Note: the PDK is modified. The flow below ran on ASAP7 with modified .lib files, in which the cells' delays, pin capacitances and power were randomly rescaled. The results are therefore not those of the original ASAP7. The other PDK files (.lef, .gds, wire RC) are unchanged.

## src/rtl/miner_pkg.sv

```systemverilog
// Shared types and helpers for the nonce sweep front end of the sha256 miner.
// Latency: n/a (types, constants and pure functions only).
// Backpressure: n/a.
package miner_pkg;

  typedef enum logic [1:0] {
    IDLE  = 2'd0,
    SWEEP = 2'd1,
    DRAIN = 2'd2
  } state_t;

  localparam logic [31:0] SHA_PAD_WORD = 32'h8000_0000;
  localparam logic [63:0] HDR_BITLEN   = 64'd640;

  function automatic logic [31:0] bswap32(input logic [31:0] x);
    return {x[7:0], x[15:8], x[23:16], x[31:24]};
  endfunction

  // Digest comes out of sha256 in wire byte order; the target compares as a
  // little-endian 256-bit number, so the bytes are reversed before comparing.
  function automatic logic [255:0] bswap256(input logic [255:0] x);
    logic [255:0] r;
    r = '0;
    for (int i = 0; i < 32; i++) begin
      r[8*i +: 8] = x[8*(31-i) +: 8];
    end
    return r;
  endfunction

  // Second 64-byte chunk of the 80-byte header: tail, nonce, pad bit, length.
  function automatic logic [511:0] build_tail_block(input logic [95:0] tail,
                                                    input logic [31:0] nonce);
    return {tail, bswap32(nonce), SHA_PAD_WORD, 288'b0, HDR_BITLEN};
  endfunction

endpackage

```

## src/rtl/nonce_delay_line.sv

```systemverilog
// Tag pipe that carries {valid, nonce} alongside the sha256 hash latency.
// Latency: LAT cycles (LAT=0 passes the current issue straight through).
// Backpressure: none; shifts every cycle, synchronous flush clears all stages.
module nonce_delay_line #(
  parameter int LAT     = 0,
  parameter int NONCE_W = 32
) (
  input  logic               clk,
  input  logic               rst,
  input  logic               flush,
  input  logic               in_vld,
  input  logic [NONCE_W-1:0] in_nonce,
  output logic               out_vld,
  output logic [NONCE_W-1:0] out_nonce,
  output logic               pend
);

  generate
    if (LAT == 0) begin : g_pass
      logic unused_ctl;
      assign unused_ctl = ^{clk, rst, flush};
      assign out_vld    = in_vld;
      assign out_nonce  = in_nonce;
      assign pend       = 1'b0;
    end else begin : g_pipe
      logic [LAT-1:0]     vld_q;
      logic [NONCE_W-1:0] nonce_q [LAT];

      // Shift the tags one stage per cycle; reset or flush empties every stage.
      always_ff @(posedge clk) begin
        if (!rst || flush) begin
          vld_q <= '0;
          for (int i = 0; i < LAT; i++) nonce_q[i] <= '0;
        end else begin
          vld_q[0]   <= in_vld;
          nonce_q[0] <= in_nonce;
          for (int i = 1; i < LAT; i++) begin
            vld_q[i]   <= vld_q[i-1];
            nonce_q[i] <= nonce_q[i-1];
          end
        end
      end

      // Entries still travelling behind the one being compared this cycle.
      always_comb begin
        pend = 1'b0;
        for (int i = 0; i < LAT - 1; i++) pend = pend | vld_q[i];
      end

      assign out_vld   = vld_q[LAT-1];
      assign out_nonce = nonce_q[LAT-1];
    end
  endgenerate

endmodule

```

## src/rtl/nonce_sweeper.sv

```systemverilog
// Sweeps a nonce range, issuing one sha256 tail block per cycle and checking returned hashes.
// Latency: first block one cycle after start; each result checked LAT cycles after its issue.
// Backpressure: none; sha256 accepts a block every cycle, issue stops on first hit or abort.
module nonce_sweeper
  import miner_pkg::*;
#(
  parameter int LAT     = 0,
  parameter int NONCE_W = 32
) (
  input  logic               clk,
  input  logic               rst,
  input  logic               start,
  input  logic               abort,
  input  logic [95:0]        header_tail,
  input  logic [NONCE_W-1:0] nonce_start,
  input  logic [NONCE_W-1:0] nonce_end,
  input  logic [255:0]       target,
  output logic [511:0]       msg_block,
  output logic               msg_valid,
  input  logic [255:0]       hash_in,
  output logic               busy,
  output logic               done,
  output logic               found,
  output logic [NONCE_W-1:0] found_nonce
);

  state_t             state_q, state_d;
  logic [95:0]        tail_q;
  logic [NONCE_W-1:0] nonce_end_q;
  logic [255:0]       target_q;
  logic [NONCE_W-1:0] iss_nonce_q;
  logic [NONCE_W-1:0] nonce_nx;

  logic               load, advance, flush, win, done_d;
  logic               tag_vld, pend, hit;
  logic [NONCE_W-1:0] tag_nonce;

  nonce_delay_line #(.LAT(LAT), .NONCE_W(NONCE_W)) u_tags (
    .clk       (clk),
    .rst       (rst),
    .flush     (flush),
    .in_vld    (msg_valid),
    .in_nonce  (iss_nonce_q),
    .out_vld   (tag_vld),
    .out_nonce (tag_nonce),
    .pend      (pend)
  );

  assign nonce_nx = iss_nonce_q + 32'd1;
  assign hit      = tag_vld && (bswap256(hash_in) <= target_q);
  assign busy     = (state_q != IDLE);

  // State register.
  always_ff @(posedge clk) begin
    if (!rst) state_q <= IDLE;
    else      state_q <= state_d;
  end

  // Next state and per-cycle control; abort beats a hit, a hit beats the last issue.
  always_comb begin
    state_d = state_q;
    load    = 1'b0;
    advance = 1'b0;
    flush   = 1'b0;
    win     = 1'b0;
    done_d  = 1'b0;
    case (state_q)
      IDLE: begin
        if (start && !abort) begin
          state_d = SWEEP;
          load    = 1'b1;
        end
      end
      SWEEP: begin
        if (abort) begin
          state_d = IDLE;
          flush   = 1'b1;
          done_d  = 1'b1;
        end else if (hit) begin
          state_d = IDLE;
          flush   = 1'b1;
          done_d  = 1'b1;
          win     = 1'b1;
        end else if (iss_nonce_q == nonce_end_q) begin
          state_d = DRAIN;
        end else begin
          advance = 1'b1;
        end
      end
      DRAIN: begin
        if (abort) begin
          state_d = IDLE;
          flush   = 1'b1;
          done_d  = 1'b1;
        end else if (hit) begin
          state_d = IDLE;
          flush   = 1'b1;
          done_d  = 1'b1;
          win     = 1'b1;
        end else if (!pend) begin
          // The tag exiting now was just checked and nothing is behind it.
          state_d = IDLE;
          done_d  = 1'b1;
        end
      end
      default: state_d = IDLE;
    endcase
  end

  // Latched job, issue register and result; found is cleared at start, so an
  // aborted sweep always reports found=0.
  always_ff @(posedge clk) begin
    if (!rst) begin
      tail_q      <= '0;
      nonce_end_q <= '0;
      target_q    <= '0;
      iss_nonce_q <= '0;
      msg_block   <= '0;
      msg_valid   <= 1'b0;
      done        <= 1'b0;
      found       <= 1'b0;
      found_nonce <= '0;
    end else begin
      done <= done_d;
      if (load) begin
        tail_q      <= header_tail;
        nonce_end_q <= nonce_end;
        target_q    <= target;
        iss_nonce_q <= nonce_start;
        msg_block   <= build_tail_block(header_tail, nonce_start);
        msg_valid   <= 1'b1;
        found       <= 1'b0;
        found_nonce <= '0;
      end else if (advance) begin
        iss_nonce_q <= nonce_nx;
        msg_block   <= build_tail_block(tail_q, nonce_nx);
        msg_valid   <= 1'b1;
      end else begin
        msg_valid   <= 1'b0;
      end
      if (win) begin
        found       <= 1'b1;
        found_nonce <= tag_nonce;
      end
    end
  end

endmodule
```

## config.mk

```make
export PLATFORM = asap7
export DESIGN_NAME = nonce_sweeper
export DESIGN_NICKNAME = d
export VERILOG_FILES = /design/src/rtl/miner_pkg.sv /design/src/rtl/nonce_delay_line.sv /design/src/rtl/nonce_sweeper.sv
export SDC_FILE = /design/constraint.sdc
export NUM_CORES = 1
export LEC_CHECK = 0
export BUFFER_PORTS_ARGS = -buffer_cell BUFx2_ASAP7_75t_R
export CORE_AREA = 0.8 0.8 41.1 41.3
export CORNER = TC
export CTS_CLUSTER_SIZE = 14
export DETAILED_ROUTE_END_ITERATION = 8
export DIE_AREA = 0 0 41.9 42.1
export PLACE_DENSITY = 0.56
export RECOVER_POWER = 50
export SYNTH_ARGS = -nofsm -noshare
export SYNTH_HDL_FRONTEND = slang
export SYNTH_SLANG_ARGS = --single-unit
export TC_NLDM_LIB_FILES = /design/modified/asap7sc7p5t_AO_RVT_TT_nldm_211120.lib /design/modified/asap7sc7p5t_INVBUF_RVT_TT_nldm_220122.lib /design/modified/asap7sc7p5t_OA_RVT_TT_nldm_211120.lib /design/modified/asap7sc7p5t_SIMPLE_RVT_TT_nldm_211120.lib /design/modified/asap7sc7p5t_SEQ_RVT_TT_nldm_220123.lib
```

## constraint.sdc

```tcl
# times in ps, capacitances in fF
create_clock -name clk -period 1050 [get_ports clk]
set_input_delay 315 -clock clk [delete_from_list [all_inputs] [get_ports clk]]
set_output_delay 315 -clock clk [all_outputs]
set_load 5 [all_outputs]
```

## asap7_excerpts/config.mk

```make
# Some lines of asap7/config.mk
# A value set with ?= is a default, which the design's own settings replace.
export DONT_USE_CELLS          = *x1p*_ASAP7* *xp*_ASAP7*
export DONT_USE_CELLS          += SDF* ICG*
export IO_PLACER_H             ?= M4
export IO_PLACER_V             ?= M5
export PLACE_DENSITY ?= 0.60
export MIN_ROUTING_LAYER       ?= M2
export MIN_CLK_ROUTING_LAYER   ?= M4
export MAX_ROUTING_LAYER       ?= M7
```

## asap7_excerpts/tech.lef

```lef
# Some lines of asap7/lef/asap7_tech_1x_201209.lef
LAYER M2
  TYPE ROUTING ;
  DIRECTION HORIZONTAL ;
  WIDTH 0.018 ;
  PITCH 0.045 0.036 ;
END M2
LAYER M3
  TYPE ROUTING ;
  DIRECTION VERTICAL ;
  PITCH 0.036 ;
  WIDTH 0.018 ;
END M3
LAYER M4
  TYPE ROUTING ;
  DIRECTION HORIZONTAL ;
  PITCH 0.048 ;
  WIDTH 0.024 ;
END M4
LAYER M5
  TYPE ROUTING ;
  DIRECTION VERTICAL ;
  PITCH 0.048 ;
  WIDTH 0.024 ;
END M5
LAYER M6
  TYPE ROUTING ;
  DIRECTION HORIZONTAL ;
  PITCH 0.064 ;
  WIDTH 0.032 ;
END M6
LAYER M7
  TYPE ROUTING ;
  DIRECTION VERTICAL ;
  PITCH 0.064 ;
  WIDTH 0.032 ;
  TYPE ROUTING ;
  DIRECTION VERTICAL ;
END M7
# Some lines of asap7/lef/asap7sc7p5t_28_R_1x_220121a.lef
SITE asap7sc7p5t
  CLASS CORE ;
  SIZE 0.054 BY 0.270 ;
END asap7sc7p5t
```

## asap7_excerpts/setRC.tcl

```tcl
# Some lines of asap7/setRC.tcl
# Resistance in kohm and capacitance in fF, per um of wire. Final timing uses extracted values instead.
set_layer_rc -layer M2 -resistance 4.62311E-02 -capacitance 1.84542E-01
set_layer_rc -layer M3 -resistance 3.63251E-02 -capacitance 1.53955E-01
set_layer_rc -layer M4 -resistance 2.03083E-02 -capacitance 1.89434E-01
set_layer_rc -layer M5 -resistance 1.93005E-02 -capacitance 1.71593E-01
set_layer_rc -layer M6 -resistance 1.18619E-02 -capacitance 1.76146E-01
set_layer_rc -layer M7 -resistance 1.25311E-02 -capacitance 1.47030E-01
set_wire_rc -signal -resistance 3.23151E-02 -capacitance 1.73323E-01
set_wire_rc -clock -resistance 5.13971E-02 -capacitance 1.44549E-01
```

## asap7_excerpts/modified/cells.lib

```liberty
/* Modified .lib (not the original ASAP7 values) */
/* Excerpt of the modified library that the flow read. Cells: for some kinds of gate, the type with
   the most total area after synthesis of the first run. Some cells of the worst setup path after
   layout of the first run are included. Delay tables are given for some arcs of that path, cut to
   the rows and columns near its slews and loads. Where several tables fit an arc's edges, the
   slowest sets its delay; tables that set no delay on this path are left out. The other tables are
   samples, cut to their first index points. Units and nominal conditions, the same in each file,
   are given once. Other cells, attributes and tables are omitted. */
/* /design/modified/asap7sc7p5t_AO_RVT_TT_nldm_211120.lib (modified) */
library (asap7sc7p5t_AO_RVT_TT_nldm_211120) {
  delay_model : table_lookup;
  capacitive_load_unit (1,ff);
  leakage_power_unit : "1pW";
  time_unit : "1ps";
  voltage_unit : "1V";
  input_threshold_pct_fall : 50;
  input_threshold_pct_rise : 50;
  nom_voltage : 0.7;
  output_threshold_pct_fall : 50;
  output_threshold_pct_rise : 50;
  slew_lower_threshold_pct_fall : 10;
  slew_lower_threshold_pct_rise : 10;
  slew_upper_threshold_pct_fall : 90;
  slew_upper_threshold_pct_rise : 90;
  lu_table_template (delay_template_7x7_x1) {
    variable_1 : input_net_transition;
    variable_2 : total_output_net_capacitance;
  }
  cell (AO21x1_ASAP7_75t_R) {
    area : 0.08748;
    leakage_power () {
      value : 78.8665;
    }
    pin (Y) {
      direction : output;
      function : "(A1 * A2) + (B)";
      timing () {
        related_pin : "A1";
        timing_sense : positive_unate;
        timing_type : combinational;
        cell_rise (delay_template_7x7_x1) {
          index_1 ("5, 10, 20");
          index_2 ("0.72, 1.44, 2.88");
          values ( \
            "19.0162, 22.7486, 29.5307", \
            "20.2798, 24.0104, 30.7863", \
            "22.6008, 26.3353, 33.125" \
          );
        }
      }
    }
    pin (A1) {
      direction : input;
      capacitance : 0.550465;
    }
    pin (A2) {
      direction : input;
      capacitance : 0.56432;
    }
    pin (B) {
      direction : input;
      capacitance : 0.56503;
    }
  }
}
/* /design/modified/asap7sc7p5t_INVBUF_RVT_TT_nldm_220122.lib (modified) */
library (asap7sc7p5t_INVBUF_RVT_TT_nldm_211120) {
  lu_table_template (delay_template_7x7_x1) {
    variable_1 : input_net_transition;
    variable_2 : total_output_net_capacitance;
  }
  power_lut_template (power_template_7x7_x1) {
    variable_1 : input_transition_time;
    variable_2 : total_output_net_capacitance;
  }
  cell (BUFx2_ASAP7_75t_R) {
    area : 0.0729;
    leakage_power () {
      value : 76.3986;
    }
    pin (Y) {
      direction : output;
      function : "A";
      timing () {
        related_pin : "A";
        timing_sense : positive_unate;
        timing_type : combinational;
        cell_rise (delay_template_7x7_x1) {
          index_1 ("160, 320");
          index_2 ("23.04, 46.08, 92.16");
          values ( \
            "124.04, 187.878, 314.303", \
            "142.353, 205.799, 332.578" \
          );
        }
        cell_fall (delay_template_7x7_x1) {
          index_1 ("5, 10");
          index_2 ("1.44, 2.88");
          values ( \
            "25.6719, 29.9096", \
            "28.0145, 32.2823" \
          );
        }
      }
      internal_power () {
        related_pin : "A";
        rise_power (power_template_7x7_x1) {
          index_1 ("5, 10");
          index_2 ("1.44, 2.88");
          values ( \
            "0.154676, 0.162073", \
            "0.151432, 0.158214" \
          );
        }
      }
    }
    pin (A) {
      direction : input;
      capacitance : 0.715934;
    }
  }
  cell (INVx1_ASAP7_75t_R) {
    area : 0.04374;
    leakage_power () {
      value : 33.7648;
    }
    pin (Y) {
      direction : output;
      function : "!A";
      timing () {
        related_pin : "A";
        timing_sense : negative_unate;
        timing_type : combinational;
        cell_rise (delay_template_7x7_x1) {
          index_1 ("5, 10, 20");
          index_2 ("0.72, 1.44");
          values ( \
            "9.32465, 13.2857", \
            "11.7441, 15.6815", \
            "15.6508, 20.6126" \
          );
        }
      }
    }
    pin (A) {
      direction : input;
      capacitance : 0.60133;
    }
  }
}
/* /design/modified/asap7sc7p5t_OA_RVT_TT_nldm_211120.lib (modified) */
library (asap7sc7p5t_OA_RVT_TT_nldm_211120) {
  lu_table_template (delay_template_7x7_x1) {
    variable_1 : input_net_transition;
    variable_2 : total_output_net_capacitance;
  }
  power_lut_template (power_template_7x7_x1) {
    variable_1 : input_transition_time;
    variable_2 : total_output_net_capacitance;
  }
  cell (OA211x2_ASAP7_75t_R) {
    area : 0.11664;
    leakage_power () {
      value : 83.9764;
    }
    pin (Y) {
      direction : output;
      function : "(A1 * B * C) + (A2 * B * C)";
      timing () {
        related_pin : "B";
        timing_sense : positive_unate;
        timing_type : combinational;
        when : "(A1 * A2 * C)";
        cell_fall (delay_template_7x7_x1) {
          index_1 ("80, 160");
          index_2 ("1.44, 2.88");
          values ( \
            "64.7405, 69.0246", \
            "87.0208, 91.8814" \
          );
        }
      }
      internal_power () {
        related_pin : "C";
        when : "(!A1 * A2 * B)";
        rise_power (power_template_7x7_x1) {
          index_1 ("5, 10, 20");
          index_2 ("1.44, 2.88, 5.76");
          values ( \
            "0.182451, 0.188444, 0.196101", \
            "0.18054, 0.186668, 0.194851", \
            "0.179179, 0.184837, 0.192528" \
          );
        }
      }
    }
    pin (A1) {
      direction : input;
      capacitance : 0.497854;
    }
    pin (A2) {
      direction : input;
      capacitance : 0.527246;
    }
    pin (B) {
      direction : input;
      capacitance : 0.401688;
    }
    pin (C) {
      direction : input;
      capacitance : 0.412543;
    }
  }
}
/* /design/modified/asap7sc7p5t_SIMPLE_RVT_TT_nldm_211120.lib (modified) */
library (asap7sc7p5t_SIMPLE_RVT_TT_nldm_211120) {
  lu_table_template (delay_template_7x7_x1) {
    variable_1 : input_net_transition;
    variable_2 : total_output_net_capacitance;
  }
  cell (AND4x1_ASAP7_75t_R) {
    area : 0.10206;
    leakage_power () {
      value : 67.2533;
    }
    pin (Y) {
      direction : output;
      function : "(A * B * C * D)";
      timing () {
        related_pin : "A";
        timing_sense : positive_unate;
        timing_type : combinational;
        cell_rise (delay_template_7x7_x1) {
          index_1 ("5, 10");
          index_2 ("0.72, 1.44");
          values ( \
            "34.0769, 39.4144", \
            "35.5374, 40.9206" \
          );
        }
      }
    }
    pin (A) {
      direction : input;
      capacitance : 0.654082;
    }
    pin (B) {
      direction : input;
      capacitance : 0.607773;
    }
    pin (C) {
      direction : input;
      capacitance : 0.604234;
    }
    pin (D) {
      direction : input;
      capacitance : 0.624557;
    }
  }
  cell (MAJx2_ASAP7_75t_R) {
    area : 0.13122;
    leakage_power () {
      value : 125.85;
    }
    pin (Y) {
      direction : output;
      function : "(A * B) + (A * C) + (B * C)";
      timing () {
        related_pin : "A";
        timing_sense : positive_unate;
        timing_type : combinational;
        cell_rise (delay_template_7x7_x1) {
          index_1 ("5, 10, 20");
          index_2 ("1.44, 2.88");
          values ( \
            "22.4607, 26.4463", \
            "23.9896, 27.9673", \
            "27.3423, 31.3044" \
          );
        }
      }
    }
    pin (A) {
      direction : input;
      capacitance : 0.818737;
    }
    pin (B) {
      direction : input;
      capacitance : 1.54496;
    }
    pin (C) {
      direction : input;
      capacitance : 1.31384;
    }
  }
  cell (NAND2x1_ASAP7_75t_R) {
    area : 0.08748;
    leakage_power () {
      value : 64.7772;
    }
    pin (Y) {
      direction : output;
      function : "(!A) + (!B)";
      timing () {
        related_pin : "B";
        timing_sense : negative_unate;
        timing_type : combinational;
        cell_fall (delay_template_7x7_x1) {
          index_1 ("160, 320");
          index_2 ("0.72, 1.44");
          values ( \
            "28.3272, 39.1323", \
            "31.7561, 46.6751" \
          );
        }
      }
    }
    pin (A) {
      direction : input;
      capacitance : 1.40606;
    }
    pin (B) {
      direction : input;
      capacitance : 1.40627;
    }
  }
  cell (NOR2x1_ASAP7_75t_R) {
    area : 0.08748;
    leakage_power () {
      value : 54.9821;
    }
    pin (Y) {
      direction : output;
      function : "(!A * !B)";
      timing () {
        related_pin : "A";
        timing_sense : negative_unate;
        timing_type : combinational;
        cell_rise (delay_template_7x7_x1) {
          index_1 ("5, 10, 20");
          index_2 ("0.72, 1.44, 2.88");
          values ( \
            "9.11622, 11.872, 17.301", \
            "10.5931, 13.3707, 18.8279", \
            "12.938, 16.0287, 21.5152" \
          );
        }
      }
    }
    pin (A) {
      direction : input;
      capacitance : 1.48201;
    }
    pin (B) {
      direction : input;
      capacitance : 1.50543;
    }
  }
  cell (OR3x1_ASAP7_75t_R) {
    area : 0.08748;
    pin (Y) {
      direction : output;
      function : "(A) + (B) + (C)";
      timing () {
        related_pin : "A";
        timing_sense : positive_unate;
        timing_type : combinational;
        cell_rise (delay_template_7x7_x1) {
          index_1 ("10, 20, 40");
          index_2 ("23.04, 46.08");
          values ( \
            "115.76, 217.333", \
            "119.055, 220.632", \
            "123.532, 225.105" \
          );
        }
      }
    }
    pin (A) {
      direction : input;
      capacitance : 0.627;
    }
    pin (B) {
      direction : input;
      capacitance : 0.586246;
    }
    pin (C) {
      direction : input;
      capacitance : 0.586549;
    }
  }
  cell (OR4x1_ASAP7_75t_R) {
    area : 0.10206;
    leakage_power () {
      value : 53.2961;
    }
    pin (Y) {
      direction : output;
      function : "(A) + (B) + (C) + (D)";
    }
    pin (A) {
      direction : input;
      capacitance : 0.631946;
    }
    pin (B) {
      direction : input;
      capacitance : 0.584966;
    }
    pin (C) {
      direction : input;
      capacitance : 0.580644;
    }
    pin (D) {
      direction : input;
      capacitance : 0.601266;
    }
  }
  cell (TIELOx1_ASAP7_75t_R) {
    area : 0.04374;
    leakage_power () {
      value : 1.32447;
    }
    pin (L) {
      direction : output;
      function : "0";
    }
  }
  cell (XOR2x2_ASAP7_75t_R) {
    area : 0.16038;
    leakage_power () {
      value : 193.829;
    }
    pin (Y) {
      direction : output;
      function : "(A * !B) + (!A * B)";
      timing () {
        related_pin : "A";
        timing_sense : positive_unate;
        timing_type : combinational;
        when : "!B";
        cell_rise (delay_template_7x7_x1) {
          index_1 ("5, 10");
          index_2 ("1.44, 2.88, 5.76");
          values ( \
            "34.716, 40.6036, 50.6941", \
            "36.534, 42.4176, 52.508" \
          );
        }
      }
    }
    pin (A) {
      direction : input;
      capacitance : 0.985296;
    }
    pin (B) {
      direction : input;
      capacitance : 1.04007;
    }
  }
}
/* /design/modified/asap7sc7p5t_SEQ_RVT_TT_nldm_220123.lib (modified) */
library (asap7sc7p5t_SEQ_RVT_TT_nldm_220123) {
  lu_table_template (delay_template_7x7) {
    variable_1 : input_net_transition;
    variable_2 : total_output_net_capacitance;
  }
  power_lut_template (passive_power_template_7x1) {
    variable_1 : input_transition_time;
  }
  cell (DFFHQNx1_ASAP7_75t_R) {
    area : 0.2916;
    leakage_power () {
      value : 153.924;
    }
    pin (QN) {
      direction : output;
      function : "IQN";
      timing () {
        related_pin : "CLK";
        timing_sense : non_unate;
        timing_type : rising_edge;
        cell_rise (delay_template_7x7) {
          index_1 ("5, 10, 20");
          index_2 ("0.72, 1.44, 2.88");
          values ( \
            "48.2922, 53.3113, 61.4857", \
            "50.0696, 55.0944, 63.2706", \
            "53.4257, 58.4519, 66.6272" \
          );
        }
      }
    }
    pin (CLK) {
      direction : input;
      capacitance : 0.498473;
      internal_power () {
        when : "(!D * !QN)";
        fall_power (passive_power_template_7x1) {
          index_1 ("5, 10, 20");
          values ( \
            "0.355779, 0.353651, 0.349994" \
          );
        }
      }
    }
    pin (D) {
      direction : input;
      capacitance : 0.586763;
    }
    ff (IQN,IQNN) {
      clocked_on : "CLK";
      next_state : "!D";
    }
  }
}
```

Results with the modified .lib:
# ---- Word-level counts from Yosys, hierarchy flattened
# Index checks and enable logic that the tools add are counted.
dict set report classes {
  muxes 26
  add_sub_neg 1
  reduce_logical 9
  n_lt_le_gt_ge 1
  n_eq_ne 5
}
# cell count
set ops {}
lappend ops {{2-to-1 mux 512 bit} 2}
lappend ops {{less-or-equal comparator 256 bit} 1}
lappend ops {{2-to-1 mux 32 bit} 4}
lappend ops {{adder 32 x 1 -> 32 bit (second input constant)} 1}
lappend ops {{== test 32 bit} 1}
lappend ops {{2-to-1 mux 1 bit} 14}
lappend ops {{2-to-1 mux 2 bit} 4}
lappend ops {{nonzero test 2 bit} 3}
lappend ops {{inequality test 4 bit (second input constant)} 1}
lappend ops {{case mux 2 bit (2 select lines)} 1}
lappend ops {{== test 2 x 1 -> 1 bit (second input constant)} 1}
lappend ops {{== test 2 bit (second input constant)} 1}
lappend ops {{logical AND 1 bit} 2}
lappend ops {{zero test 2 bit} 1}
lappend ops {{inequality test 2 bit (second input constant)} 1}
lappend ops {{case mux 1 bit (2 select lines)} 1}
lappend ops {{AND reduction 2 bit} 1}
lappend ops {{OR reduction 2 bit} 1}
lappend ops {{zero test 1 bit} 1}
dict set report totals {
  input_bits 676
  reg_bits 584
  output_inout_bits 548
  wordCells 52
}

# ---- Logic depth before layout (Yosys ltp)
# Gate-level depths: netlist of the first run.
dict set report depth {
  ltp_word 7
  depth_mapped 13
  ltp_nobuf 11
}

# ---- Hierarchy
# A second synthesis of the first run with hierarchy kept.
dict set report unflattened {
  hier_cells 3584
  area_unflattened_um2 453.161
}
# mod seq_area_each_um2 area_each_um2 cells_per_inst instances
set by_module_without_submodules {}
lappend by_module_without_submodules {nonce_sweeper 160.380 450.639 3549 1}
lappend by_module_without_submodules {nonce_delay_line 0.000 2.522 35 1}

# ---- Worst setup path before layout of the first run
# OpenSTA, ideal clock, no wires.
dict set report synth_timing {
  path_kind {input port to flip-flop}
  startpoint {input port hash_in[78]}
  endpoint {register msg_block[493]}
  setup_time_ps 20.8
  arrival_time_ps 847.3
  cell_stages 13
  t_required_ps 1029.2
  n_path_buf 2
  setup_slack_ps 181.8
  path_cell_list {XOR2x2 AND5x2 NAND3x1 NOR2x1 AND5x1 AND5x2 AND5x1 AO21x2 OAI21x1 NAND2x2 BUFx12f BUFx6f AO21x1}
}
dict set report synth_via {
  elab_chain_cells 6
}
# element line
set synth_lines {}
lappend synth_lines {{from (decl)} nonce_sweeper.sv:20} ;# input logic [255:0] hash_in,
lappend synth_lines {{less-or-equal comparator 256 bit} nonce_sweeper.sv:50} ;# assign hit = tag_vld && (bswap256(hash_in) <= target_q);
lappend synth_lines {{logical AND 1 bit} nonce_sweeper.sv:50}
lappend synth_lines {{2-to-1 mux 1 bit} nonce_sweeper.sv:79} ;# end else if (hit) begin
lappend synth_lines {{2-to-1 mux 1 bit} nonce_sweeper.sv:75} ;# if (abort) begin
lappend synth_lines {{2-to-1 mux 1 bit} nonce_sweeper.sv:67} ;# case (state_q)
lappend synth_lines {{nonzero test 2 bit (no source line)} -}
lappend synth_lines {{to (signal assigned)} nonce_sweeper.sv:130} ;# msg_block <= build_tail_block(header_tail, nonce_start);
lappend synth_lines {{to (signal assigned)} nonce_sweeper.sv:136} ;# msg_block <= build_tail_block(tail_q, nonce_nx);
lappend synth_lines {{to (decl)} nonce_sweeper.sv:18} ;# output logic [511:0] msg_block,
# Every way passes these cells.
# A chain may end at the register's enable or synchronous reset.

# ---- Worst setup path after layout of the first run
dict set report layout_timing {
  startpoint {input port start}
  endpoint {register target_q[108]}
}
dict set report layout_via {
  elab_chain_cells 3
}
# element line
set layout_lines {}
lappend layout_lines {{from (decl)} nonce_sweeper.sv:12} ;# input logic start,
lappend layout_lines {{logical AND 1 bit} nonce_sweeper.sv:69} ;# if (start && !abort) begin
lappend layout_lines {{2-to-1 mux 1 bit} nonce_sweeper.sv:69}
lappend layout_lines {{2-to-1 mux 1 bit} nonce_sweeper.sv:67}
lappend layout_lines {{to (signal assigned)} nonce_sweeper.sv:128} ;# target_q <= target;
lappend layout_lines {{to (decl)} nonce_sweeper.sv:30} ;# logic [255:0] target_q;
# Every way passes these cells.

# ---- The excerpt's cells in the synthesized netlist of the first run
# cell count total_area_um2
set synth_cells_by_type {}
lappend synth_cells_by_type {DFFHQNx1 550 160.380}
lappend synth_cells_by_type {OA211x2 494 57.620}
lappend synth_cells_by_type {BUFx2 681 49.645}
lappend synth_cells_by_type {NAND2x1 420 36.742}
lappend synth_cells_by_type {XOR2x2 161 25.821}
lappend synth_cells_by_type {AND4x1 144 14.697}
lappend synth_cells_by_type {AO21x1 155 13.559}
lappend synth_cells_by_type {INVx1 189 8.267}
lappend synth_cells_by_type {MAJx2 34 4.461}
lappend synth_cells_by_type {NOR2x1 47 4.112}
lappend synth_cells_by_type {OR4x1 36 3.674}
lappend synth_cells_by_type {OR3x1 38 3.324}
lappend synth_cells_by_type {TIELOx1 1 0.044}
lappend synth_cells_by_type {{other types (32)} 535 62.636}
lappend synth_cells_by_type {{all cells} 3485 444.982}

# ---- Cell delays on the worst setup path of the routed design of the first run
# Loads are pin plus wire capacitance. Wire resistance can move a delay away from a plain table lookup.
dict set report layout_path_start {
  path_kind {input port to flip-flop}
  input_arrival_ps 315.0
}
# cell pins edges wire_delay_in_ps input_slew_ps output_load_fF arc_delay_ps t_out_ps
set layout_path_arcs {}
lappend layout_path_arcs {BUFx2 {A to Y} {fall to fall} 0.2 0.5 1.51 23.7 338.9}
lappend layout_path_arcs {INVx1 {A to Y} {fall to rise} 0.2 13.8 0.68 13.0 352.1}
lappend layout_path_arcs {OR3x1 {A to Y} {rise to rise} 0.0 14.0 52.42 230.8 582.9}
lappend layout_path_arcs {BUFx2 {A to Y} {rise to rise} 17.3 560.9 80.89 295.1 895.3}
lappend layout_path_arcs {NAND2x1 {B to Y} {rise to fall} 58.3 579.8 0.76 38.6 992.2}
lappend layout_path_arcs {OA211x2 {B to Y} {fall to fall} 0.1 102.2 0.65 68.5 1060.8}
dict set report layout_capture {
  arrival_time_ps 1060.8
  t_required_ps 1198.3
  setup_slack_ps 137.5
}

Results with the modified .lib:
==> reports/metrics.yaml, run 1 <==
detailed_routing:
  avgRoutedWirePerCell_um: 3.260
  firstDrtPassIters: 4
  route.vias.total: 34190
  detail_route.wirelength.m2_um: 5275
  wirelength_um: 14570
  wl_m4_um: 1742
  antenna_left: 0
  post_detailed_route_drc_marker_count: 0
  m3_wirelength_um: 5746
  dr.first_iter.drc_count: 825
  via_to_cell_ratio: 7.650
final_layout:
  most_common_library_cell_in_the_layout_ignoring_fill_and_taps: "BUFx2_ASAP7_75t_R"
  final_net_count: 4769
  layout.cell_area.non_filler_um2: 501.5
  post-route-util_pct: 30.94
  most-common-layout-cells: "855 x BUFx2_ASAP7_75t_R, 550 x DFFHQNx1_ASAP7_75t_R, 494 x OA211x2_ASAP7_75t_R"
  instances_no_fill: 4469
  syn_to_final_growth_pct: 12.70
  insertedDiodeCount: 0
  drive_gt1_share_pct: 44.68
worst_setup_path:
  critical_path_peak_fanout: 72
  cpMostUsedCell: "BUFx2_ASAP7_75t_R"
  path_class: "in2reg"
  worst_r2r_startpoint: "state_q[1]"
  worstPathArrival_ps: 1061
  reg2reg_setup_slack_ps: 203
  cp-endpoint: "target_q[108]"
  critical_path_required_ps: 1198
  critPathMaxStageDelay_ps: 295
  path_delay_family: "buffers and inverters"
  crit_chain: "BUFx2 -> INVx1 -> OR3x1 -> BUFx2 -> NAND2x1 -> OA211x2"
  crit_cells: 6
  critical_path_buf_inv_count: 3
  crit_path_top_delay_cell: "BUFx2_ASAP7_75t_R"
  r2r_worst_path_depth: 5
  critical_path.reg2reg.endpoint: "target_q[108]"
  timing.critical_path.from: "start"
  crit_path_end_kind: "register"
  critPathLaunchType: "input pin"
floorplanning:
  placeableCoreArea_um2: 1621
  die_w_um: 41.90
  initial_core_util_pct: 27.46
  chipHeight_um: 42.10
  placement_rows: 149
  top_level_port_count: 1224
  floorplan.die_area_um2: 1764
cts:
  tritoncts: "done"
  cts_buffer_depth: 3
  clock_sink_count: 550
  ctsResizeCount: 0
  postCtsSetupRepairBufs: 0
  cts_inserted_buffers: 45
  ctsHoldBuffers: 0
  cts.root.buffer_cell: "BUFx8_ASAP7_75t_R"
  htree_levels: 2
  clk_pin_slew_worst_paths_ps: 22
  worstSkewPairLatency_ps: 167
placed_design:
  place.gp.congestion: 0.5927
  pre_cts_ws_ps: 23.96
  dpl.cell_count: 4419
  portBuffers: 842
  dpl_cell_area_um2: 487.2
  hpwlAfterDp_um: 11530
global_routing:
  first_pass_grt_wire_length_um: 19740
  grt_overflow: 0
  via_count_of_the_first_global_routing_pass: 30690
  grt_use_total_pct: 9.315
  grt_start_max_net_pins: 129
sta:
  timing.final.hold_violations: 0
  final_setup_violation_count: 0
  totalNegativeSetupSlack_ps: 0
  timing_worst_slew_pin_value_ps: 597.2
  final.period_utilization_pct: 86.91
  grt_setup_unrepaired: "false"
  max_slew_margin_pct: -86.61
  maximum_achievable_frequency_mhz: 1096
  fin_skew_ps: 30.14
  drv_slew: 413
  postLayoutSetupSlackWorst_ps: 137.5
  layout_min_cycle_time_ps: 912.5
yosys:
  yosysTopAreaCellShare_pct: 36.04
  ys.warnings.count: 1
  post_synth.cell_area_avg_um2: 0.1277
  synth_seq_area_share_pct: 36.04
  synth_top_flop_cell: "DFFHQNx1_ASAP7_75t_R"
  synth.distinct_cells: 45
  post_synth_instance_area_um2: 445.0
  yosys_reg_bits: 550
  netlist.top_cell.by_area: "DFFHQNx1_ASAP7_75t_R"
  synthesis.instances: 3485
  synth_top_cells_by_area: "DFFHQNx1_ASAP7_75t_R 36%, OA211x2_ASAP7_75t_R 13%, BUFx2_ASAP7_75t_R 11%"
  synth-async-reset-ratio_pct: 0
status:
  failed_checks: "max-capacitance violations, max-slew violations"
  outcome: "complete, but fails checks"
pwr:
  power.density_nw_per_um2: 2684
  power_leakage_nw: 264.9
  irDropWorstVdd_mv: 1.364
hold_path:
  timing.hold.worst.class: "reg2reg"
run:
  cap_violations: 2
## state kept, by name, indices dropped and copies added (netlist names)
name	flops
done	1
found	1
found_nonce	32
msg_block	129
msg_valid	1
nonce_end_q	32
state_q	2
tail_q	96
target_q	256
## layout make-up
class	instances	area [um2]
fill	7398	1119
multi-input combinational	2048	224.3
sequential	550	160.4
timing repair buffer	878	65.60
tie	381	16.66
clock buffer	46	13.88
tap	373	10.88
inverter	189	8.267
clock inverter	4	1.531
## cells in the mapped netlist, drive strengths merged (37+ instances only)
master / n
AND4: 144
AO21: 156
OA21: 68
DFFHQN: 550
AND3: 92
INV: 189
XOR2: 164
OR3: 38
BUF: 697
AND2: 62
OA211: 494
NOR2: 47
NAND2: 421
AO221: 37
AO22: 58
## metrics by stage
step | hold slack, ps | power, W
6_report | 78.16 | 0.001346
3_5_place_dp | 76.45 | 0.0008295
5_1_grt | 79.35 | 0.001394
2_1_floorplan | 65.70 | 0.0007721
4_1_cts | 75.95 | 0.001352
3_3_place_gp | 75.34 | 0.0008287
## routing by layer
layer,GRT usage [%],vias up,share of wire (%)
M1,-,12640,-
M2,19.82,18200,36
M3,15.61,2443,39
M4,4.522,900,12
M5,6.624,5,12
M6,0,0,0.062
M7,0,-,0
## power by group
part,total [W],internal [W],switching [W]
registers,0.000462,0.000417,0.0000451
clock network,0.000527,0.000257,0.000270
logic,0.000357,0.000150,0.000207
total,0.00135,0.000824,0.000522
## worst min path at each step
| stage | from | to | slack, ps | cells after the start |
|---|---|---|---|---|
| 3_3_place_gp | msg_block[396] | msg_block[396] | 75 | 1 |
| 2_1_floorplan | msg_block[396] | msg_block[396] | 66 | 1 |
| 4_1_cts | msg_block[396] | msg_block[396] | 76 | 1 |
| 6_report | msg_block[396] | msg_block[396] | 78 | 1 |
| 5_1_grt | msg_block[396] | msg_block[396] | 79 | 1 |
| 3_5_place_dp | msg_block[396] | msg_block[396] | 76 | 1 |
## cell families (layout without fill, tap and decap cells)
logic type | Yosys count | count (layout) | share of synthesized area, %
compound gates | 897 | 897 | 23.16
simple gates | 922 | 922 | 19.19
buf+inv | 886 | 1117 | 13.55
fa+ha+maj | 34 | 34 | 1.003
other cells | 1 | 381 | 0.009830
xor+xnor | 195 | 195 | 7.051
flops | 550 | 550 | 36.04
Power figures use the tool's default switching activity.
==> inputs of run 2 (changes only) <==
--- a/config.mk
+++ b/config.mk
@@ -5,14 +5,17 @@
 export SDC_FILE = /design/constraint.sdc
 export NUM_CORES = 1
 export LEC_CHECK = 0
+export ABC_AREA = 1
 export BUFFER_PORTS_ARGS = -buffer_cell BUFx2_ASAP7_75t_R
-export CORE_AREA = 0.8 0.8 41.1 41.3
+export CAP_MARGIN = 30
+export CORE_AREA = 0.8 0.8 40.6 40.8
 export CORNER = TC
 export CTS_CLUSTER_SIZE = 14
 export DETAILED_ROUTE_END_ITERATION = 8
-export DIE_AREA = 0 0 41.9 42.1
-export PLACE_DENSITY = 0.56
+export DIE_AREA = 0 0 41.4 41.6
+export PLACE_DENSITY = 0.6
 export RECOVER_POWER = 50
+export REMOVE_ABC_BUFFERS = 1
 export SYNTH_ARGS = -nofsm -noshare
 export SYNTH_HDL_FRONTEND = slang
 export SYNTH_SLANG_ARGS = --single-unit
Results with the modified .lib:
==> reports/metrics.yaml, run 2 <==
status:
  outcome: "complete, but fails checks"
  failed_checks: "max-capacitance violations, max-slew violations"
yosys:
  synth_seq_area_share_pct: 32.78
  synth-async-reset-ratio_pct: 0
  synth_top_cells_by_area: "DFFHQNx1_ASAP7_75t_R 33%, NOR2x1_ASAP7_75t_R 12%, BUFx2_ASAP7_75t_R 8.3%"
  netlist.top_cell.by_area: "DFFHQNx1_ASAP7_75t_R"
  yosys_reg_bits: 550
  post_synth_instance_area_um2: 489.3
  synth_common_cells: "682 x NOR2x1_ASAP7_75t_R, 560 x BUFx2_ASAP7_75t_R, 550 x DFFHQNx1_ASAP7_75t_R"
  post_synth.cell_area_avg_um2: 0.1161
  yosysTopAreaCellShare_pct: 32.78
  ys.warnings.count: 1
  cell_with_the_most_instances_after_synthesis: "NOR2x1_ASAP7_75t_R"
  synth.distinct_cells: 34
  synthesis.instances: 4214
  synth_top_flop_cell: "DFFHQNx1_ASAP7_75t_R"
sta:
  maximum_achievable_frequency_mhz: 1111
  grt_setup_unrepaired: "false"
  timing.final.hold_violations: 0
  final.period_utilization_pct: 85.74
  drv_slew: 652
  final.hold.worst_slack_ps: 55.99
  postLayoutSetupSlackWorst_ps: 149.7
  totalNegativeSetupSlack_ps: 0
  final_setup_violation_count: 0
  fin_skew_ps: 23.46
  max_slew_margin_pct: -138.5
  layout_min_cycle_time_ps: 900.3
  timing_worst_slew_pin_value_ps: 763.1
global_routing:
  grt_use_total_pct: 9.658
  busiest_layer: "M2"
  grt.m3_usage_pct: 17.54
  grt_util_m2_pct: 20.33
  via_count_of_the_first_global_routing_pass: 33230
  grt_overflow: 0
  grt_start_max_net_pins: 161
  first_pass_grt_wire_length_um: 20220
  gr-usage-m4_pct: 6.818
cts:
  cts_buffer_depth: 3
  postCtsSetupRepairBufs: 0
  clock_sink_count: 550
  htree_levels: 2
  ctsHoldBuffers: 0
  worstSkewPairLatency_ps: 167
  ctsResizeCount: 0
  cts_inserted_buffers: 45
  clk_pin_slew_worst_paths_ps: 20
  cts.root.buffer_cell: "BUFx8_ASAP7_75t_R"
  tritoncts: "done"
floorplanning:
  die_w_um: 41.40
  floorplan.die_area_um2: 1722
  placement_rows: 148
  initial_core_util_pct: 30.81
  top_level_port_count: 1224
  chipHeight_um: 41.60
  placeableCoreArea_um2: 1588
worst_setup_path:
  crit_chain: "BUFx8 -> BUFx24 -> BUFx2 -> OA211x2"
  worstPathArrival_ps: 1047
  crit_path_top_delay_cell: "BUFx2_ASAP7_75t_R"
  critPathMaxStageDelay_ps: 291
  timing.critical_path.from: "rst"
  critical_path_required_ps: 1197
  path_delay_family: "buffers and inverters"
  reg2reg_setup_slack_ps: 295
  critical_path_buf_inv_count: 3
  critPathLaunchType: "input pin"
  critical_path_peak_fanout: 91
  crit_path_end_kind: "register"
  worst_r2r_startpoint: "target_q[255]"
  path_class: "in2reg"
hold_path:
  timing.hold.worst.class: "reg2reg"
  holdCritStartpoint: "tail_q[61]"
final_layout:
  syn_to_final_growth_pct: 13.57
  drive_gt1_share_pct: 36.17
  final_net_count: 5622
  post-route-util_pct: 34.99
  largest_register_ffs: 256
  most_common_library_cell_in_the_layout_ignoring_fill_and_taps: "BUFx2_ASAP7_75t_R"
  largest-register: "target_q"
  instances_no_fill: 5320
  insertedDiodeCount: 0
  most-common-layout-cells: "861 x BUFx2_ASAP7_75t_R, 682 x NOR2x1_ASAP7_75t_R, 550 x DFFHQNx1_ASAP7_75t_R"
  largestRegisters: "target_q: 256 flops, msg_block: 129 flops, tail_q: 96 flops"
  num-fill-cells: 7784
detailed_routing:
  via_to_cell_ratio: 6.928
  avgRoutedWirePerCell_um: 2.719
  dr.first_iter.drc_count: 537
  antenna_left: 0
  firstDrtPassIters: 4
  post_detailed_route_drc_marker_count: 0
  wirelength_um: 14470
  route.vias.total: 36860
placed_design:
  place.gp.congestion: 0.6034
  portBuffers: 842
  dpl.cell_count: 5269
  hpwlAfterDp_um: 11610
  pre_cts_ws_ps: 59.61
run:
  cap_violations: 1
pwr:
  power.density_nw_per_um2: 2605
  irDropWorstVdd_mv: 1.852
  power_leakage_nw: 280.1
run 2: cell types whose count changed after synthesis, sizes merged, moves of 120 or more:
cell and delta:
OA211 -365, NOR2 +635, AOI21 +190, AND4 -142, OA21 +287, OAI21 +270
AND2 +120, NAND2 -206, INV +352
run 2: report_power, final:
part           switching [W]  total, W  internal (W)
logic               0.000296  0.000460      0.000164
registers          0.0000389  0.000457      0.000418
clock network       0.000274  0.000531      0.000256
total               0.000609   0.00145      0.000838
run 2: area by class of cell:
type                       instances  area [um2]  area share [%]
tie                              381       16.66           2.999
timing repair buffer             883       66.59           11.98
tap                              371       10.82           1.947
clock buffer                      45       13.71           2.466
multi-input combinational       2544       261.2           47.01
sequential                       550       160.4           28.86
clock inverter                     5       1.852          0.3332
inverter                         541       24.48           4.405
run 2: per-layer routing:
layer  wire length (um)  vias up
M1                    -    14250
M2                 5127    19450
M3                 6115     2396
M4                 2396      737
M5                  817       12
M6                   10        6
M7                    0        -
run 2: tightest hold or removal path, delay by kind of cell (launching register included):
kind | cells | cell delay, ps
flip-flops | 1 | 52
AO/OA/AOI/OAI | 2 | 39
run 2: path summary, 6_finish.rpt:
path	end	cells after the start
worst max-delay path	nonce_end_q[1]	4
worst min-delay path	msg_block[477]	2
worst max register to register	msg_block[419]	16
worst min register to register	msg_block[477]	2
run 2: logic make-up after synthesis:
logic type	Yosys count	share of synthesized area (%)
buffers and inverters	1119	13.83
flip-flops	550	32.78
adder cells (fa/ha/maj)	56	1.502
AO/OA/AOI/OAI	1227	27.72
other	1	0.008939
XOR/XNOR	63	2.065
AND/OR/NAND/NOR	1198	22.10
run 2: through the flow:
step	total power [W]	instance area (um2)
finish	0.001447	555.7
global route	0.001500	555.7
CTS	0.001454	556.6
detailed placement	0.0009279	541.1
global placement	0.0009257	541.1
floorplan	0.0008868	462.7
==> inputs of run 3 (changes only) <==
--- a/config.mk
+++ b/config.mk
@@ -5,16 +5,15 @@
 export SDC_FILE = /design/constraint.sdc
 export NUM_CORES = 1
 export LEC_CHECK = 0
-export ABC_AREA = 1
 export BUFFER_PORTS_ARGS = -buffer_cell BUFx2_ASAP7_75t_R
 export CAP_MARGIN = 30
-export CORE_AREA = 0.8 0.8 40.6 40.8
+export CORE_AREA = 0.8 0.8 41.1 41.3
 export CORNER = TC
 export CTS_CLUSTER_SIZE = 14
 export DETAILED_ROUTE_END_ITERATION = 8
-export DIE_AREA = 0 0 41.4 41.6
-export PLACE_DENSITY = 0.6
-export RECOVER_POWER = 50
+export DIE_AREA = 0 0 41.9 42.1
+export PLACE_DENSITY = 0.58
+export RECOVER_POWER = 100
 export REMOVE_ABC_BUFFERS = 1
 export SYNTH_ARGS = -nofsm -noshare
 export SYNTH_HDL_FRONTEND = slang
==> constraint.sdc (replaced) <==
# times in ps, capacitances in fF
create_clock -name clk -period 736 [get_ports clk]
set_input_delay 220.8 -clock clk [delete_from_list [all_inputs] [get_ports clk]]
set_output_delay 220.8 -clock clk [all_outputs]
set_load 5 [all_outputs]
Results with the modified .lib:
==> reports/metrics.yaml, run 3 (synthesis gave the netlist of run 1 again) <==
status:
  outcome: "complete, but fails checks"
  failed_checks: "max-slew violations"
cts:
  htree_levels: 2
  clk_pin_slew_worst_paths_ps: 21
  cts_buffer_depth: 3
  cts_inserted_buffers: 45
  ctsHoldBuffers: 0
  tritoncts: "done"
  worstSkewPairLatency_ps: 175
  clock_sink_count: 550
  cts.root.buffer_cell: "BUFx8_ASAP7_75t_R"
worst_setup_path:
  worstPathArrival_ps: 854
  path_delay_family: "simple AND/OR/NAND/NOR gates"
  critical_path_peak_fanout: 7
  critical_path_buf_inv_count: 4
  crit_path_top_delay_cell: "XOR2x2_ASAP7_75t_R"
  critPathLaunchType: "input pin"
  crit_chain: "BUFx2 -> XOR2x2 -> OA211x2 -> AND4x2 -> AND4x1 -> AND3x4 -> AO211x2 -> OA21x2 -> OA31x2 -> OAI21x1 -> NAND2x2 -> BUFx6f -> BUFx12f -> BUFx16f -> AO21x1"
  reg2reg_setup_slack_ps: 25
  critical_path_required_ps: 879
  crit_path_end_kind: "register"
  critPathMaxStageDelay_ps: 67
  path_class: "in2reg"
global_routing:
  grt_start_max_net_pins: 104
  first_pass_grt_wire_length_um: 19830
  grt_overflow: 0
  grt_use_total_pct: 9.297
  via_count_of_the_first_global_routing_pass: 30860
detailed_routing:
  route.vias.total: 34900
  dr.first_iter.drc_count: 744
  wirelength_um: 14590
  via_to_cell_ratio: 7.607
  post_detailed_route_drc_marker_count: 0
  avgRoutedWirePerCell_um: 3.179
  firstDrtPassIters: 5
  antenna_left: 0
floorplanning:
  chipHeight_um: 42.10
  placement_rows: 149
  floorplan.die_area_um2: 1764
  top_level_port_count: 1224
  initial_core_util_pct: 27.46
  placeableCoreArea_um2: 1621
  die_w_um: 41.90
final_layout:
  syn_to_final_growth_pct: 15.95
  final_net_count: 4889
  drive_gt1_share_pct: 46.41
  largest_register_ffs: 256
  largestRegisters: "target_q: 256 flops, msg_block: 129 flops, tail_q: 96 flops"
  insertedDiodeCount: 0
  instances_no_fill: 4588
  largest-register: "target_q"
  layout.cell_area.non_filler_um2: 516.0
  most-common-layout-cells: "841 x BUFx2_ASAP7_75t_R, 550 x DFFHQNx1_ASAP7_75t_R, 494 x OA211x2_ASAP7_75t_R"
  most_common_library_cell_in_the_layout_ignoring_fill_and_taps: "BUFx2_ASAP7_75t_R"
sta:
  timing.final.hold_violations: 0
  maximum_achievable_frequency_mhz: 1406
  layout_min_cycle_time_ps: 711.1
  final.period_utilization_pct: 96.61
  drv_slew: 20
  grt_setup_unrepaired: "true"
  final_setup_violation_count: 0
  fin_skew_ps: 32.42
  max_slew_margin_pct: -3.805
  final.hold.worst_slack_ps: 78.34
  timing_worst_slew_pin_value_ps: 332.2
  postLayoutSetupSlackWorst_ps: 24.93
run:
  cap_violations: 0
pwr:
  power_leakage_nw: 278.0
  irDropWorstVdd_mv: 2.069
  power.density_nw_per_um2: 3762
hold_path:
  timing.hold.worst.class: "reg2reg"
placed_design:
  place.gp.congestion: 0.6050
  hpwlAfterDp_um: 11550
  dpl.cell_count: 4521
  dpl_cell_area_um2: 496.8
  portBuffers: 842
  pre_cts_ws_ps: -180.3
-- run 3: cell types whose count changed in the layout (fill, tap and decap cells not counted), moves of 119 or more --
cell,delta
INVx1_ASAP7_75t_R,-301
AOI21x1_ASAP7_75t_R,-190
NAND2x1_ASAP7_75t_R,+207
OAI21x1_ASAP7_75t_R,-270
NOR2x1_ASAP7_75t_R,-635
OA211x2_ASAP7_75t_R,+365
OA21x2_ASAP7_75t_R,-287
AND4x1_ASAP7_75t_R,+141
AND2x2_ASAP7_75t_R,-119
-- run 3: final cells by class --
type,instances,area [um2]
Inverter,189,8.267
Timing Repair Buffer,998,79.04
Multi-Input combinational cell,2048,225.1
Clock buffer,45,13.71
Sequential cell,550,160.4
Clock inverter,4,1.983
Tap cell,373,10.88
Tie cell,381,16.66
Fill cell,7519,1105
-- run 3: through the flow --
step / power, W / TNS (ps) / utilization, %
floorplan: 0.001295 / -2439740 / -
CTS: 0.001944 / 0 / 31.63
detailed placement: 0.001197 / -25459 / 30.66
global placement: 0.001196 / -25466 / 30.66
global route: 0.002010 / -121.0 / 31.84
finish: 0.001941 / 0 / 31.84
-- run 3: per-layer routing --
| metal | up-vias | track usage [%] | wire length [um] |
|---|---|---|---|
| M1 | 12880 | - | - |
| M2 | 18420 | 20.10 | 5296 |
| M3 | 2757 | 15.47 | 5727 |
| M4 | 831 | 6.830 | 2436 |
| M5 | 10 | 3.921 | 1110 |
| M6 | 8 | 0.09149 | 15 |
| M7 | - | 0 | 0 |
-- run 3: worst reg2reg max path: cells and delay by family, from the launching register on --
| kind | cells | stage delay, ps |
|---|---|---|
| and+or+nand+nor | 7 | 349 |
| buffers and inverters | 3 | 124 |
| DFF | 1 | 67 |
| AOI/OAI and AO/OA | 3 | 81 |
| xor gates and xnor gates | 1 | 69 |
-- run 3: what timing repair did --
action | 4_1_cts | 5_1_grt
setup buffers | 0 | 13
gates resized for setup | 2 | 19
pin swaps | 0 | 15
hold endpoints to repair | 0 | 0
setup endpoints to repair | 65 | 96
gates cloned | 0 | 5
-- run 3: path summary, 6_finish.rpt --
path | cells after the start | end | from
setup / recovery | 15 | msg_block[480] | hash_in[135]
hold / removal | 1 | msg_block[396] | msg_block[396]
setup reg to reg | 14 | msg_block[480] | target_q[182]
hold reg to reg | 1 | msg_block[396] | msg_block[396]
-- run 3: report_power, final --
part           switching (W)  internal [W]
Sequential         0.0000629      0.000594
Clock               0.000389      0.000366
Combinational       0.000305      0.000224
